[config.mk]
export PLATFORM = ihp-sg13g2
export DESIGN_NAME = assertion_stim_gen_flat
export DESIGN_NICKNAME = d
export VERILOG_FILES = /design/src/rtl/assertion_stim_gen_pkg.sv /design/src/rtl/assertion_stim_gen_if.sv /design/src/rtl/assertion_stim_gen_lfsr.sv /design/src/rtl/assertion_stim_gen.sv /design/src/flat_wrapper.sv
export SDC_FILE = /design/constraint.sdc
export NUM_CORES = 1
export LEC_CHECK = 0
export BUFFER_PORTS_ARGS = -buffer_cell sg13g2_buf_2
export CAP_MARGIN = 0
export CORE_ASPECT_RATIO = 0.7
export CORE_MARGIN = 20
export CORE_UTILIZATION = 56
export CTS_CLUSTER_DIAMETER = 50
export DETAILED_ROUTE_END_ITERATION = 8
export HOLD_SLACK_MARGIN = 0.02
export PLACE_DENSITY = 0.82
export SLEW_MARGIN = 20
export SYNTH_ARGS = -nofsm -noshare
export SYNTH_HDL_FRONTEND = slang
export SYNTH_SLANG_ARGS = --single-unit
[constraint.sdc]
create_clock -name clk -period 1.4 [get_ports clk]
set_input_delay 0.07 -clock clk [delete_from_list [all_inputs] [get_ports clk]]
set_output_delay 0.07 -clock clk [all_outputs]
set_load 0.01 [all_outputs]
[src/rtl/assertion_stim_gen_pkg.sv]
// assertion_stim_gen_pkg: shared FSM state type, LFSR taps and no-error marker (package stim_pkg)
package stim_pkg;
    typedef enum logic [1:0] {S_IDLE, S_DRIVE, S_DRAIN, S_DONE} state_t;
    // x^8+x^6+x^5+x^4+1 on a left-shifting register: feedback from bits 7,5,4,3
    localparam logic [7:0] LFSR_TAPS = 8'hB8;
    localparam logic [7:0] NO_ERR    = 8'hFF;
endpackage

[src/rtl/assertion_stim_gen_if.sv]
// assertion_stim_gen_if: stimulus/response bus to the checker under test (en, signal_in out; match, fail back)
interface assertion_stim_gen_if;
    logic en;
    logic signal_in;
    logic match;
    logic fail;
    modport master (output en, signal_in, input match, fail);
    modport slave  (input en, signal_in, output match, fail);
endinterface

[src/rtl/assertion_stim_gen_lfsr.sv]
// stim_lfsr: 8-bit Fibonacci LFSR (ports clk, rst_n, load, step, seed, state); only built with STIM_GEN_LFSR_EN
`ifdef STIM_GEN_LFSR_EN
module stim_lfsr
    import stim_pkg::*;
#(
    parameter logic [7:0] RST_VAL = 8'hA5
) (
    input  logic       clk,
    input  logic       rst_n,
    input  logic       load,
    input  logic       step,
    input  logic [7:0] seed,
    output logic [7:0] state
);
    always_ff @(posedge clk or negedge rst_n)
        if (!rst_n)
            state <= RST_VAL;
        else if (load)
            state <= seed;
        else if (step)
            state <= {state[6:0], ^(state & LFSR_TAPS)};
endmodule
`endif

[src/rtl/assertion_stim_gen.sv]
// assertion_stim_gen: drives NUM_VEC vectors into a checker and scores its match/fail replies.
// Ports: clk, rst_n (async active-low), start, pattern[7:0], chk (master: en, signal_in out; match, fail in),
// busy, done, pass_cnt, err_cnt, first_err_idx. Macro STIM_GEN_LFSR_EN selects LFSR stimulus instead of pattern.
module assertion_stim_gen
    import stim_pkg::*;
#(
    parameter int         NUM_VEC   = 16,
    parameter int         CNT_W     = 8,
    parameter logic [7:0] LFSR_SEED = 8'hA5
) (
    input  logic                 clk,
    input  logic                 rst_n,
    input  logic                 start,
    input  logic [7:0]           pattern,
    assertion_stim_gen_if.master chk,
    output logic                 busy,
    output logic                 done,
    output logic [CNT_W-1:0]     pass_cnt,
    output logic [CNT_W-1:0]     err_cnt,
    output logic [7:0]           first_err_idx
);
    state_t     state;
    logic [7:0] idx;
    logic       en_q, sig_q, cmp_valid, bit_next, exp_match, mismatch;
    wire        go = state == S_IDLE && start;

`ifdef STIM_GEN_LFSR_EN
    logic [7:0] lfsr_state;
    stim_lfsr #(.RST_VAL(LFSR_SEED)) u_lfsr (
        .clk   (clk),
        .rst_n (rst_n),
        .load  (go),
        .step  (state == S_DRIVE),
        .seed  (LFSR_SEED),
        .state (lfsr_state)
    );
    assign bit_next = lfsr_state[0];
`else
    assign bit_next = pattern[idx[2:0]];
`endif

    // The checker answers the vector currently on the bus; its reply is scored at the next edge,
    // so cmp_valid trails the DRIVE state by one cycle and the final compare lands in DRAIN.
    assign exp_match     = sig_q & en_q;
    assign mismatch      = chk.match != exp_match || chk.fail != ~exp_match;
    assign chk.en        = en_q;
    assign chk.signal_in = sig_q;
    assign busy          = state == S_DRIVE || state == S_DRAIN;
    assign done          = state == S_DONE;

    always_ff @(posedge clk or negedge rst_n)
        if (!rst_n) begin
            state         <= S_IDLE;
            idx           <= '0;
            en_q          <= 1'b0;
            sig_q         <= 1'b0;
            cmp_valid     <= 1'b0;
            pass_cnt      <= '0;
            err_cnt       <= '0;
            first_err_idx <= NO_ERR;
        end else begin
            cmp_valid <= state == S_DRIVE;
            case (state)
                S_IDLE: if (start) begin
                    state         <= S_DRIVE;
                    idx           <= '0;
                    pass_cnt      <= '0;
                    err_cnt       <= '0;
                    first_err_idx <= NO_ERR;
                end
                S_DRIVE: begin
                    en_q  <= idx[1:0] != 2'b11;
                    sig_q <= bit_next;
                    idx   <= idx + 8'd1;
                    if (idx == 8'(NUM_VEC - 1))
                        state <= S_DRAIN;
                end
                S_DRAIN: begin
                    en_q  <= 1'b0;
                    sig_q <= 1'b0;
                    state <= S_DONE;
                end
                default: state <= S_IDLE;
            endcase
            if (cmp_valid) begin
                // idx has already moved one past the vector being scored
                if (mismatch) begin
                    err_cnt <= err_cnt + CNT_W'(err_cnt != '1);
                    if (first_err_idx == NO_ERR)
                        first_err_idx <= idx - 8'd1;
                end else
                    pass_cnt <= pass_cnt + CNT_W'(pass_cnt != '1);
            end
        end
endmodule

[src/flat_wrapper.sv]
// flat-port wrapper written by rule: the top's interface ports become plain ports
module assertion_stim_gen_flat import stim_pkg::*;
#(
    parameter int         NUM_VEC   = 16,
    parameter int         CNT_W     = 8,
    parameter logic [7:0] LFSR_SEED = 8'hA5
)
  (clk, rst_n, start, pattern, busy, done, pass_cnt, err_cnt, first_err_idx, chk_en, chk_signal_in, chk_match, chk_fail);
  assertion_stim_gen_if chk_i ();
  input  logic clk;
  input  logic rst_n;
  input  logic start;
  input  logic [7:0] pattern;
  output logic busy;
  output logic done;
  output logic [CNT_W-1:0] pass_cnt;
  output logic [CNT_W-1:0] err_cnt;
  output logic [7:0] first_err_idx;
  output wire logic [$bits(chk_i.en)-1:0] chk_en;
  output wire logic [$bits(chk_i.signal_in)-1:0] chk_signal_in;
  input wire logic [$bits(chk_i.match)-1:0] chk_match;
  input wire logic [$bits(chk_i.fail)-1:0] chk_fail;
  assign chk_en = chk_i.en;
  assign chk_signal_in = chk_i.signal_in;
  assign chk_i.match = chk_match;
  assign chk_i.fail = chk_fail;
  assertion_stim_gen #(.NUM_VEC(NUM_VEC), .CNT_W(CNT_W), .LFSR_SEED(LFSR_SEED)) u_core (.clk(clk), .rst_n(rst_n), .start(start), .pattern(pattern), .chk(chk_i), .busy(busy), .done(done), .pass_cnt(pass_cnt), .err_cnt(err_cnt), .first_err_idx(first_err_idx));
endmodule
==> results of run 1 <==
==> power groups by stage <==
stage               combinational (mW)  sequential, mW  clock, mW
global route                     0.580            1.85      0.544
floorplan                        0.253            1.85          0
detailed placement               0.528            1.84          0
CTS                              0.532            1.83      0.497
finish                           0.519            1.82      0.483
global placement                 0.518            1.84          0
==> sequential cells by signal (all words and copies together) (netlist names) <==
| register | flops |
|---|---|
| u_core.chk.en | 1 |
| u_core.chk.signal_in | 1 |
| u_core.cmp_valid | 1 |
| u_core.err_cnt | 8 |
| u_core.first_err_idx | 8 |
| u_core.idx | 8 |
| u_core.pass_cnt | 8 |
| u_core.state | 2 |
==> kinds of logic after synthesis <==
| group | Yosys count |
|---|---|
| AO/OA/AOI/OAI | 41 |
| XOR/XNOR | 6 |
| buffers and inverters | 37 |
| flip-flops | 37 |
| multiplexers | 14 |
| AND/OR/NAND/NOR | 89 |
==> placed cells by master (no fill, tap or decap), types with 8 or more instances in the layout <==
master,n
nand2b_1,8
nand3_1,10
nor2_1,15
buf_4,9
inv_1,31
buf_2,41
mux2_1,9
dfrbpq_1,37
a22oi_1,9
buf_1,16
o21ai_1,21
nand2_1,23
==> worst max-delay path: stages (launching register included) <==
cell and delay (ns):
dfrbpq_1 0.22, nand2_2 0.09, mux2_1 0.23, buf_1 0.14
and4_2 0.20, a21oi_1 0.07, mux2_1 0.11
==> layer usage <==
| layer | share of wire [%] | wire length, um | vias to the layer above |
|---|---|---|---|
| Metal1 | - | - | 914 |
| Metal2 | 52 | 3311 | 738 |
| Metal3 | 47 | 2992 | 21 |
| Metal4 | 1.1 | 67 | 0 |
| Metal5 | 0 | 0 | - |
==> how the worst min path moves through the flow <==
| stage | start | end | slack, ns | depth (start not counted) |
|---|---|---|---|---|
| CTS | start | u_core.state[0]$_DFFE_PN0P_ | 0.02 | 3 |
| detailed placement | start | u_core.state[0]$_DFFE_PN0P_ | 0.27 | 3 |
| global placement | start | u_core.state[0]$_DFFE_PN0P_ | 0.26 | 3 |
| floorplan | rst_n | u_core.chk.en$_DFFE_PN0P_ | 0.17 | 0 |
| finish | rst_n | u_core.pass_cnt[4]$_DFF_PN0_ | 0.05 | 1 |
| global route | rst_n | u_core.pass_cnt[4]$_DFF_PN0_ | 0.03 | 1 |
==> layout make-up <==
type	instances	area, sq um
clock buffer	9	130.6
inverter	28	152.4
clock inverter	3	16.33
timing repair buffer	58	504.4
multi-input combinational	150	1600
fill	297	1952
sequential	37	1813
==> results by group, run 1 <==
Setup path
  • CP arrival: approximately 1.3 ns
  • CP endpoint: u_core.err_cnt[6]$_DFF_PN0_
  • Reg2reg path depth: 6
  • CP Max Fanout: 7
  • CP Launch Type: flip-flop
  • Reg-to-reg slack, setup: 0.22 ns
  • Worst Setup End Kind: flip-flop
  • Setup crit start: u_core.chk.en$_DFFE_PN0P_
  • Setup CP Type: flip-flop to flip-flop
  • CP required: 1.51 ns
  • Worst R2R Start: u_core.chk.en$_DFFE_PN0P_
  • Critical R2R Capture: u_core.err_cnt[6]$_DFF_PN0_

Synthesis
  • Gate Count Post-Synth: between 200 and 250
  • Post-synth top cells: 37 x dfrbpq_1, 28 x inv_1, 23 x nand2_1, 21 x o21ai_1, 15 x nor2_1
  • Most common cell in the synthesized netlist: dfrbpq_1
  • Yosys top cell area share: 49.71%
  • Sequential-to-total area share from yosys stat: 49.71%
  • Area of the mapped netlist: 3647 sq um
  • Largest family of logic cells by synthesized area: simple AND/OR/NAND/NOR gates
  • YS warnings: 1
  • Area leader, netlist: dfrbpq_1
  • Ranking of synthesized cells by area: dfrbpq_1 50%, o21ai_1 5.2%, nand2_1 4.6%
  • Compound-Gate Fraction of Synth Area: 11.04%
  • Main synth FF type: dfrbpq_1
  • Yosys reg bits: 37
  • Synth cell types: 32
  • Simple-gate share of the synthesized area: 22.24%
  • Multiplexer share of the synthesized area: 8.210%
  • Xor and xnor area share after synthesis: ~2.4%
  • Syn Nets: between 200 and 250
  • Syn_area_per_cell: 16.28 sq um

Placement
  • Post-Place Cells: 272
  • I/O Buffers: 40
  • Place WS: 0.2165 ns
  • RePlAce Congestion: 0.4939
  • Post-DP Area: 4053 sq um
  • HPWL Detailed: between 5 and 6 mm

Final layout
  • Layout cell share with drive strength beyond 1: 20.00%
  • Antenna Cells: 0
  • Final nets: 297
  • Layout Cells excl Fill: roughly 290
  • Area grow syn2layout: 15.62%
  • Final core occ: between 60% and 70%
  • Design Area, Final: about 4200 sq um

Global routing
  • Total GRT Usage: 6.412%
  • Metal2 Usage GRT: 15.24%
  • First-pass GRT wire length: 10.30 mm
  • GRT busiest layer: Metal2
  • Metal4 GRT Util: 0%
  • Metal3 usage: 10.93%
  • Vias in the first global route: 1736
  • Largest net degree at the start of global routing: 9
  • Initial antenna violation count: 0
  • Gr ovfl total: 0

Floorplan
  • Die Span X: 136.5 um
  • Core footprint: around 6000 sq um
  • Tap cells: 0
  • Starting Density: 59.12%
  • Die height: 107.5 um
  • Placement row count: 17
  • # IOs: about 40
  • Die area: 14670 sq um

STA
  • Clock skew: 0.006087 ns
  • Slew margin rel.: between 80% and 90%
  • Max-fanout violation count: 0
  • Setup ws final: approximately 0.22 ns
  • Sum of negative setup slack: 0 ns
  • Final period utilization: 84.35%
  • Final Hold Viols: 0
  • Hold WS: 0.04697 ns
  • Final Max Tran Viols: 0
  • Max Freq: 846.8 MHz
  • RSZ-0062 raised after global routing: false
  • Final setup viols: 0
  • Worst-Margin Slew: roughly 0.34 ns
  • Fin crit period: 1.181 ns

Clock tree
  • # H-tree levels: 3
  • Clock Latency Late Sink: around 0.23 ns
  • CTS Root Cell: buf_4
  • Post CTS Setup Buffer Count: 0
  • CTS tree: done
  • Resized Gates After CTS: 0
  • Num CTS Buffers: 9
  • Post-CTS Hold Fix Bufs: 0
  • CTS sink cnt: 37
  • Clk slew on worst S/H paths: roughly 0.04 ns
  • Max Root-Sink Buffers: 2

Job
  • Max-cap check violation count: 0

Drt
  • Via/cell ratio: 5.870
  • Detailed Route WL: 6.371 mm
  • DRT iter0 DRCs: 82
  • DR pass1 iterations: 4
  • WL/cell: 22.35 um
  • DR vias: 1673
  • Drc violations: 0
  • Routed Antenna Nets: 0

Pwr
  • Pwr Total: 2.826 mW
  • Flop pwr share: 64.5%
  • P_leak: 146.5 nW
  • Logic pwr share: around 18%
  • Peak supply drop: 4213 uV
  • Clock Power Share: 17.1%
  • Internal power: 2.195 mW
  • PwrDens: 670.3 nW/um^2
  • Sw Ratio: 22.32%
  • Sw power: 0.6309 mW

Outcome
  • Run status: completed

Worst hold path
  • Min-delay worst type: input port to asynchronous set/reset pin
(Power assumes the default switching activity.)
==> run 2: changes to the inputs <==
--- a/config.mk
+++ b/config.mk
@@ -5,15 +5,16 @@
 export SDC_FILE = /design/constraint.sdc
 export NUM_CORES = 1
 export LEC_CHECK = 0
+export ABC_AREA = 1
 export BUFFER_PORTS_ARGS = -buffer_cell sg13g2_buf_2
 export CAP_MARGIN = 0
 export CORE_ASPECT_RATIO = 0.7
 export CORE_MARGIN = 20
-export CORE_UTILIZATION = 56
+export CORE_UTILIZATION = 50
 export CTS_CLUSTER_DIAMETER = 50
 export DETAILED_ROUTE_END_ITERATION = 8
 export HOLD_SLACK_MARGIN = 0.02
-export PLACE_DENSITY = 0.82
+export PLACE_DENSITY = 0.78
 export SLEW_MARGIN = 20
 export SYNTH_ARGS = -nofsm -noshare
 export SYNTH_HDL_FRONTEND = slang
==> constraint.sdc (replaced) <==
create_clock -name clk -period 0.9 [get_ports clk]
set_input_delay 0.045 -clock clk [delete_from_list [all_inputs] [get_ports clk]]
set_output_delay 0.045 -clock clk [all_outputs]
set_load 0.01 [all_outputs]
==> run 2 against run 1 <==
- the run now ends with negative setup slack unresolved
- area after synthesis is 4.4% lower
- via count is 25% higher
- clock-buffer cell count unchanged
- register-to-register slack got worse by 0.39 ns
- clock skew increased by 0.0016 ns
- sequential cell count did not move
- fmax grew 9.8%
- final area grew 17%
- global-route usage is 1.0 points higher
- utilization increased by 8.6 points
- clock power is 60% higher
- critical path type unchanged
- highest routed layer is now Metal5
==> results by group, run 2 <==
Pwr
  • Pwr Total: 7.528 mW
  • Peak supply drop: 14550 uV
  • PwrDens: 1532 nW/um^2
  • P_leak: 128.3 nW

Synthesis
  • YS warnings: 1
  • Syn_area_per_cell: ~15 sq um
  • Multiplexer share of the synthesized area: 0%
  • Post-synth top cells: 38 x inv_1, 38 x nand2_1, 37 x dfrbpq_1, 20 x a21oi_1, 20 x o21ai_1
  • Area of the mapped netlist: approximately 3500 sq um
  • Area leader, netlist: dfrbpq_1
  • Gate Count Post-Synth: 237
  • Yosys reg bits: 37
  • Largest family of logic cells by synthesized area: simple AND/OR/NAND/NOR gates
  • Ranking of synthesized cells by area: dfrbpq_1 52%, nand2_1 7.9%, inv_1 5.9%
  • Simple-gate share of the synthesized area: 28.68%
  • Main synth FF type: dfrbpq_1
  • Syn Nets: 250
  • Compound-Gate Fraction of Synth Area: approximately 11%
  • Sequential-to-total area share from yosys stat: 52.01%
  • Yosys top cell area share: between 50 and 60%
  • Xor and xnor area share after synthesis: 0.4165%
  • Synth cell types: 23

Floorplan
  • Die height: 109.9 um
  • Tap cells: 0
  • Core footprint: 6385 sq um
  • Die Span X: 139.8 um
  • Starting Density: 54.59%
  • # IOs: a little over 40
  • Placement row count: 17
  • Die area: around 15000 sq um

Worst hold path
  • Critical hold path startpoint: start
  • Cell depth of the worst hold path: 3
  • Min-delay worst type: input port to flip-flop
  • Hold Crit Endpoint: u_core.state[0]$_DFFE_PN0P_

Setup path
  • CP required: 1.01 ns
  • CP Max Fanout: 3
  • CP Launch Type: flip-flop
  • Worst R2R Start: u_core.chk.en$_DFFE_PN0P_
  • Reg2reg path depth: 11
  • Setup CP Type: flip-flop to flip-flop
  • Critical R2R Capture: u_core.err_cnt[5]$_DFF_PN0_
  • Worst Setup End Kind: flip-flop
  • Reg-to-reg slack, setup: -0.18 ns
  • CP arrival: around 1.2 ns

Clock tree
  • Clk slew on worst S/H paths: 0.05 ns
  • CTS Root Cell: buf_4
  • CTS sink cnt: 37
  • Max Root-Sink Buffers: 2
  • CTS tree: done
  • Num CTS Buffers: 9
  • # H-tree levels: 3
  • Clock Latency Late Sink: 0.23 ns

Global routing
  • Largest net degree at the start of global routing: 9
  • Total GRT Usage: approximately 7.4%
  • Gr ovfl total: 0
  • Initial antenna violation count: 0
  • First-pass GRT wire length: 12.90 mm
  • Vias in the first global route: 2070

Drt
  • Routed Antenna Nets: 0
  • DR vias: about 2.1k
  • Detailed Route WL: 8.555 mm
  • DRT iter0 DRCs: ~110
  • Drc violations: 0
  • DR pass1 iterations: 4
  • WL/cell: 22.40 um
  • Via/cell ratio: 5.458

STA
  • Final Max Tran Viols: 0
  • Hold WS: ~0.045 ns
  • Sum of negative setup slack: -2.549 ns
  • Final setup viols: 31
  • Max-fanout violation count: 0
  • Fin crit period: 1.076 ns
  • RSZ-0062 raised after global routing: true
  • Clock skew: 0.007701 ns
  • Setup ws final: -0.1757 ns
  • Slew margin rel.: 90.34%
  • Final period utilization: 119.5%
  • Max Freq: 929.7 MHz
  • Final Hold Viols: 0
  • Worst-Margin Slew: 0.2421 ns

Final layout
  • Final nets: slightly below 400
  • Layout Cells excl Fill: 382
  • Area of all sequential standard cells: 1822 sq um
  • Layout cell share with drive strength beyond 1: 36.65%
  • Area grow syn2layout: 41.02%
  • Footprint of the multi-input gates: between 1500 and 2000 sq um
  • Most frequent cells in the layout: 77 x buf_1, 54 x buf_2, 33 x inv_1
  • Commonest non-fill, non-tap cell in the layout: buf_1
  • Antenna Cells: 0
  • Fill cells: roughly 260
  • Final core occ: 76.98%
  • Design Area, Final: 4915 sq um

Placement
  • I/O Buffers: 40
  • Post-Place Cells: 350
  • Post-DP Area: 4393 sq um
  • RePlAce Congestion: 0.5056
  • Place WS: -0.1501 ns
  • HPWL Detailed: 6.099 mm

Job
  • Max-cap check violation count: 0

Outcome
  • Run status: finished, violations left
  • Failing checks: negative setup slack
==> run 2: cell types whose count changed after synthesis, sizes merged, moves of 4 or more <==
| cell | before | now |
|---|---|---|
| inv | 28 | 42 |
| nor2b | 2 | 10 |
| a21o | 4 | 0 |
| a22oi | 9 | 2 |
| a21oi | 7 | 20 |
| nand3 | 10 | 19 |
| mux2 | 12 | 0 |
| buf | 9 | 1 |
| xnor2 | 4 | 0 |
| nand2 | 24 | 49 |
| nand2b | 8 | 4 |
==> run 2: cells by family (layout without fill, tap and decap cells) <==
family	Yosys count	after routing
and+or+nand+nor	113	113
AOI/OAI and AO/OA	43	43
buffers and inverters	43	188
DFF	37	37
xor gates and xnor gates	1	1
==> run 2: worst max-delay path by stage <==
stage | from | to | slack, ns | cells after the start
final | u_core.chk.en$_DFFE_PN0P_ | u_core.err_cnt[5]$_DFF_PN0_ | -0.18 | 11
after floorplan | u_core.chk.signal_in$_DFFE_PN0P_ | u_core.pass_cnt[6]$_DFF_PN0_ | -0.09 | 9
after CTS | u_core.chk.en$_DFFE_PN0P_ | u_core.pass_cnt[5]$_DFF_PN0_ | -0.14 | 8
after global placement | u_core.chk.signal_in$_DFFE_PN0P_ | u_core.first_err_idx[7]$_DFF_PN1_ | -0.11 | 10
after global routing | u_core.chk.en$_DFFE_PN0P_ | u_core.err_cnt[5]$_DFF_PN0_ | -0.24 | 11
after detailed placement | u_core.chk.signal_in$_DFFE_PN0P_ | u_core.pass_cnt[5]$_DFF_PN0_ | -0.15 | 8
==> run 2: final cells by class <==
cell class / count / share of cell area, %
repair buffers: 134 / 22.41
multi-input cells: 157 / 32.15
inverters: 42 / 5.389
flip-flops and latches: 37 / 37.06
clock inverters: 3 / 0.3322
clock buffers: 9 / 2.658
==> run 2: timing repair <==
item	4_1_cts	5_1_grt
hold buffers	0	0
endpoints found under the setup margin	29	34
pin swaps	11	11
gates resized for setup	31	30
endpoints found under the hold margin	0	0
setup buffers	15	13
==> run 2: critical path: stages, from the launching register on <==
cell	delay, ns
dfrbpq_2	0.19
nand2_2	0.07
inv_2	0.04
nand2_2	0.04
nand2_2	0.05
nand2_2	0.07
inv_4	0.05
nand2_2	0.06
buf_4	0.09
nor3_2	0.09
nand2b_1	0.11
nor2b_1	0.09
==> run 2: power breakdown <==
| part | internal [mW] | total (mW) | switching, mW |
|---|---|---|---|
| registers | 3.23 | 3.49 | 0.260 |
| logic | 1.43 | 3.27 | 1.84 |
| clock network | 0.376 | 0.773 | 0.396 |
| total | 5.03 | 7.53 | 2.50 |
==> run 2: metal layers <==
layer / up-vias / GRT usage (%) / wire length, um
Metal5: - / 0 / 30
Metal4: 2 / 0 / 346
Metal3: 78 / 12.42 / 3830
Metal2: 918 / 18.00 / 4349
Metal1: 1087 / - / -
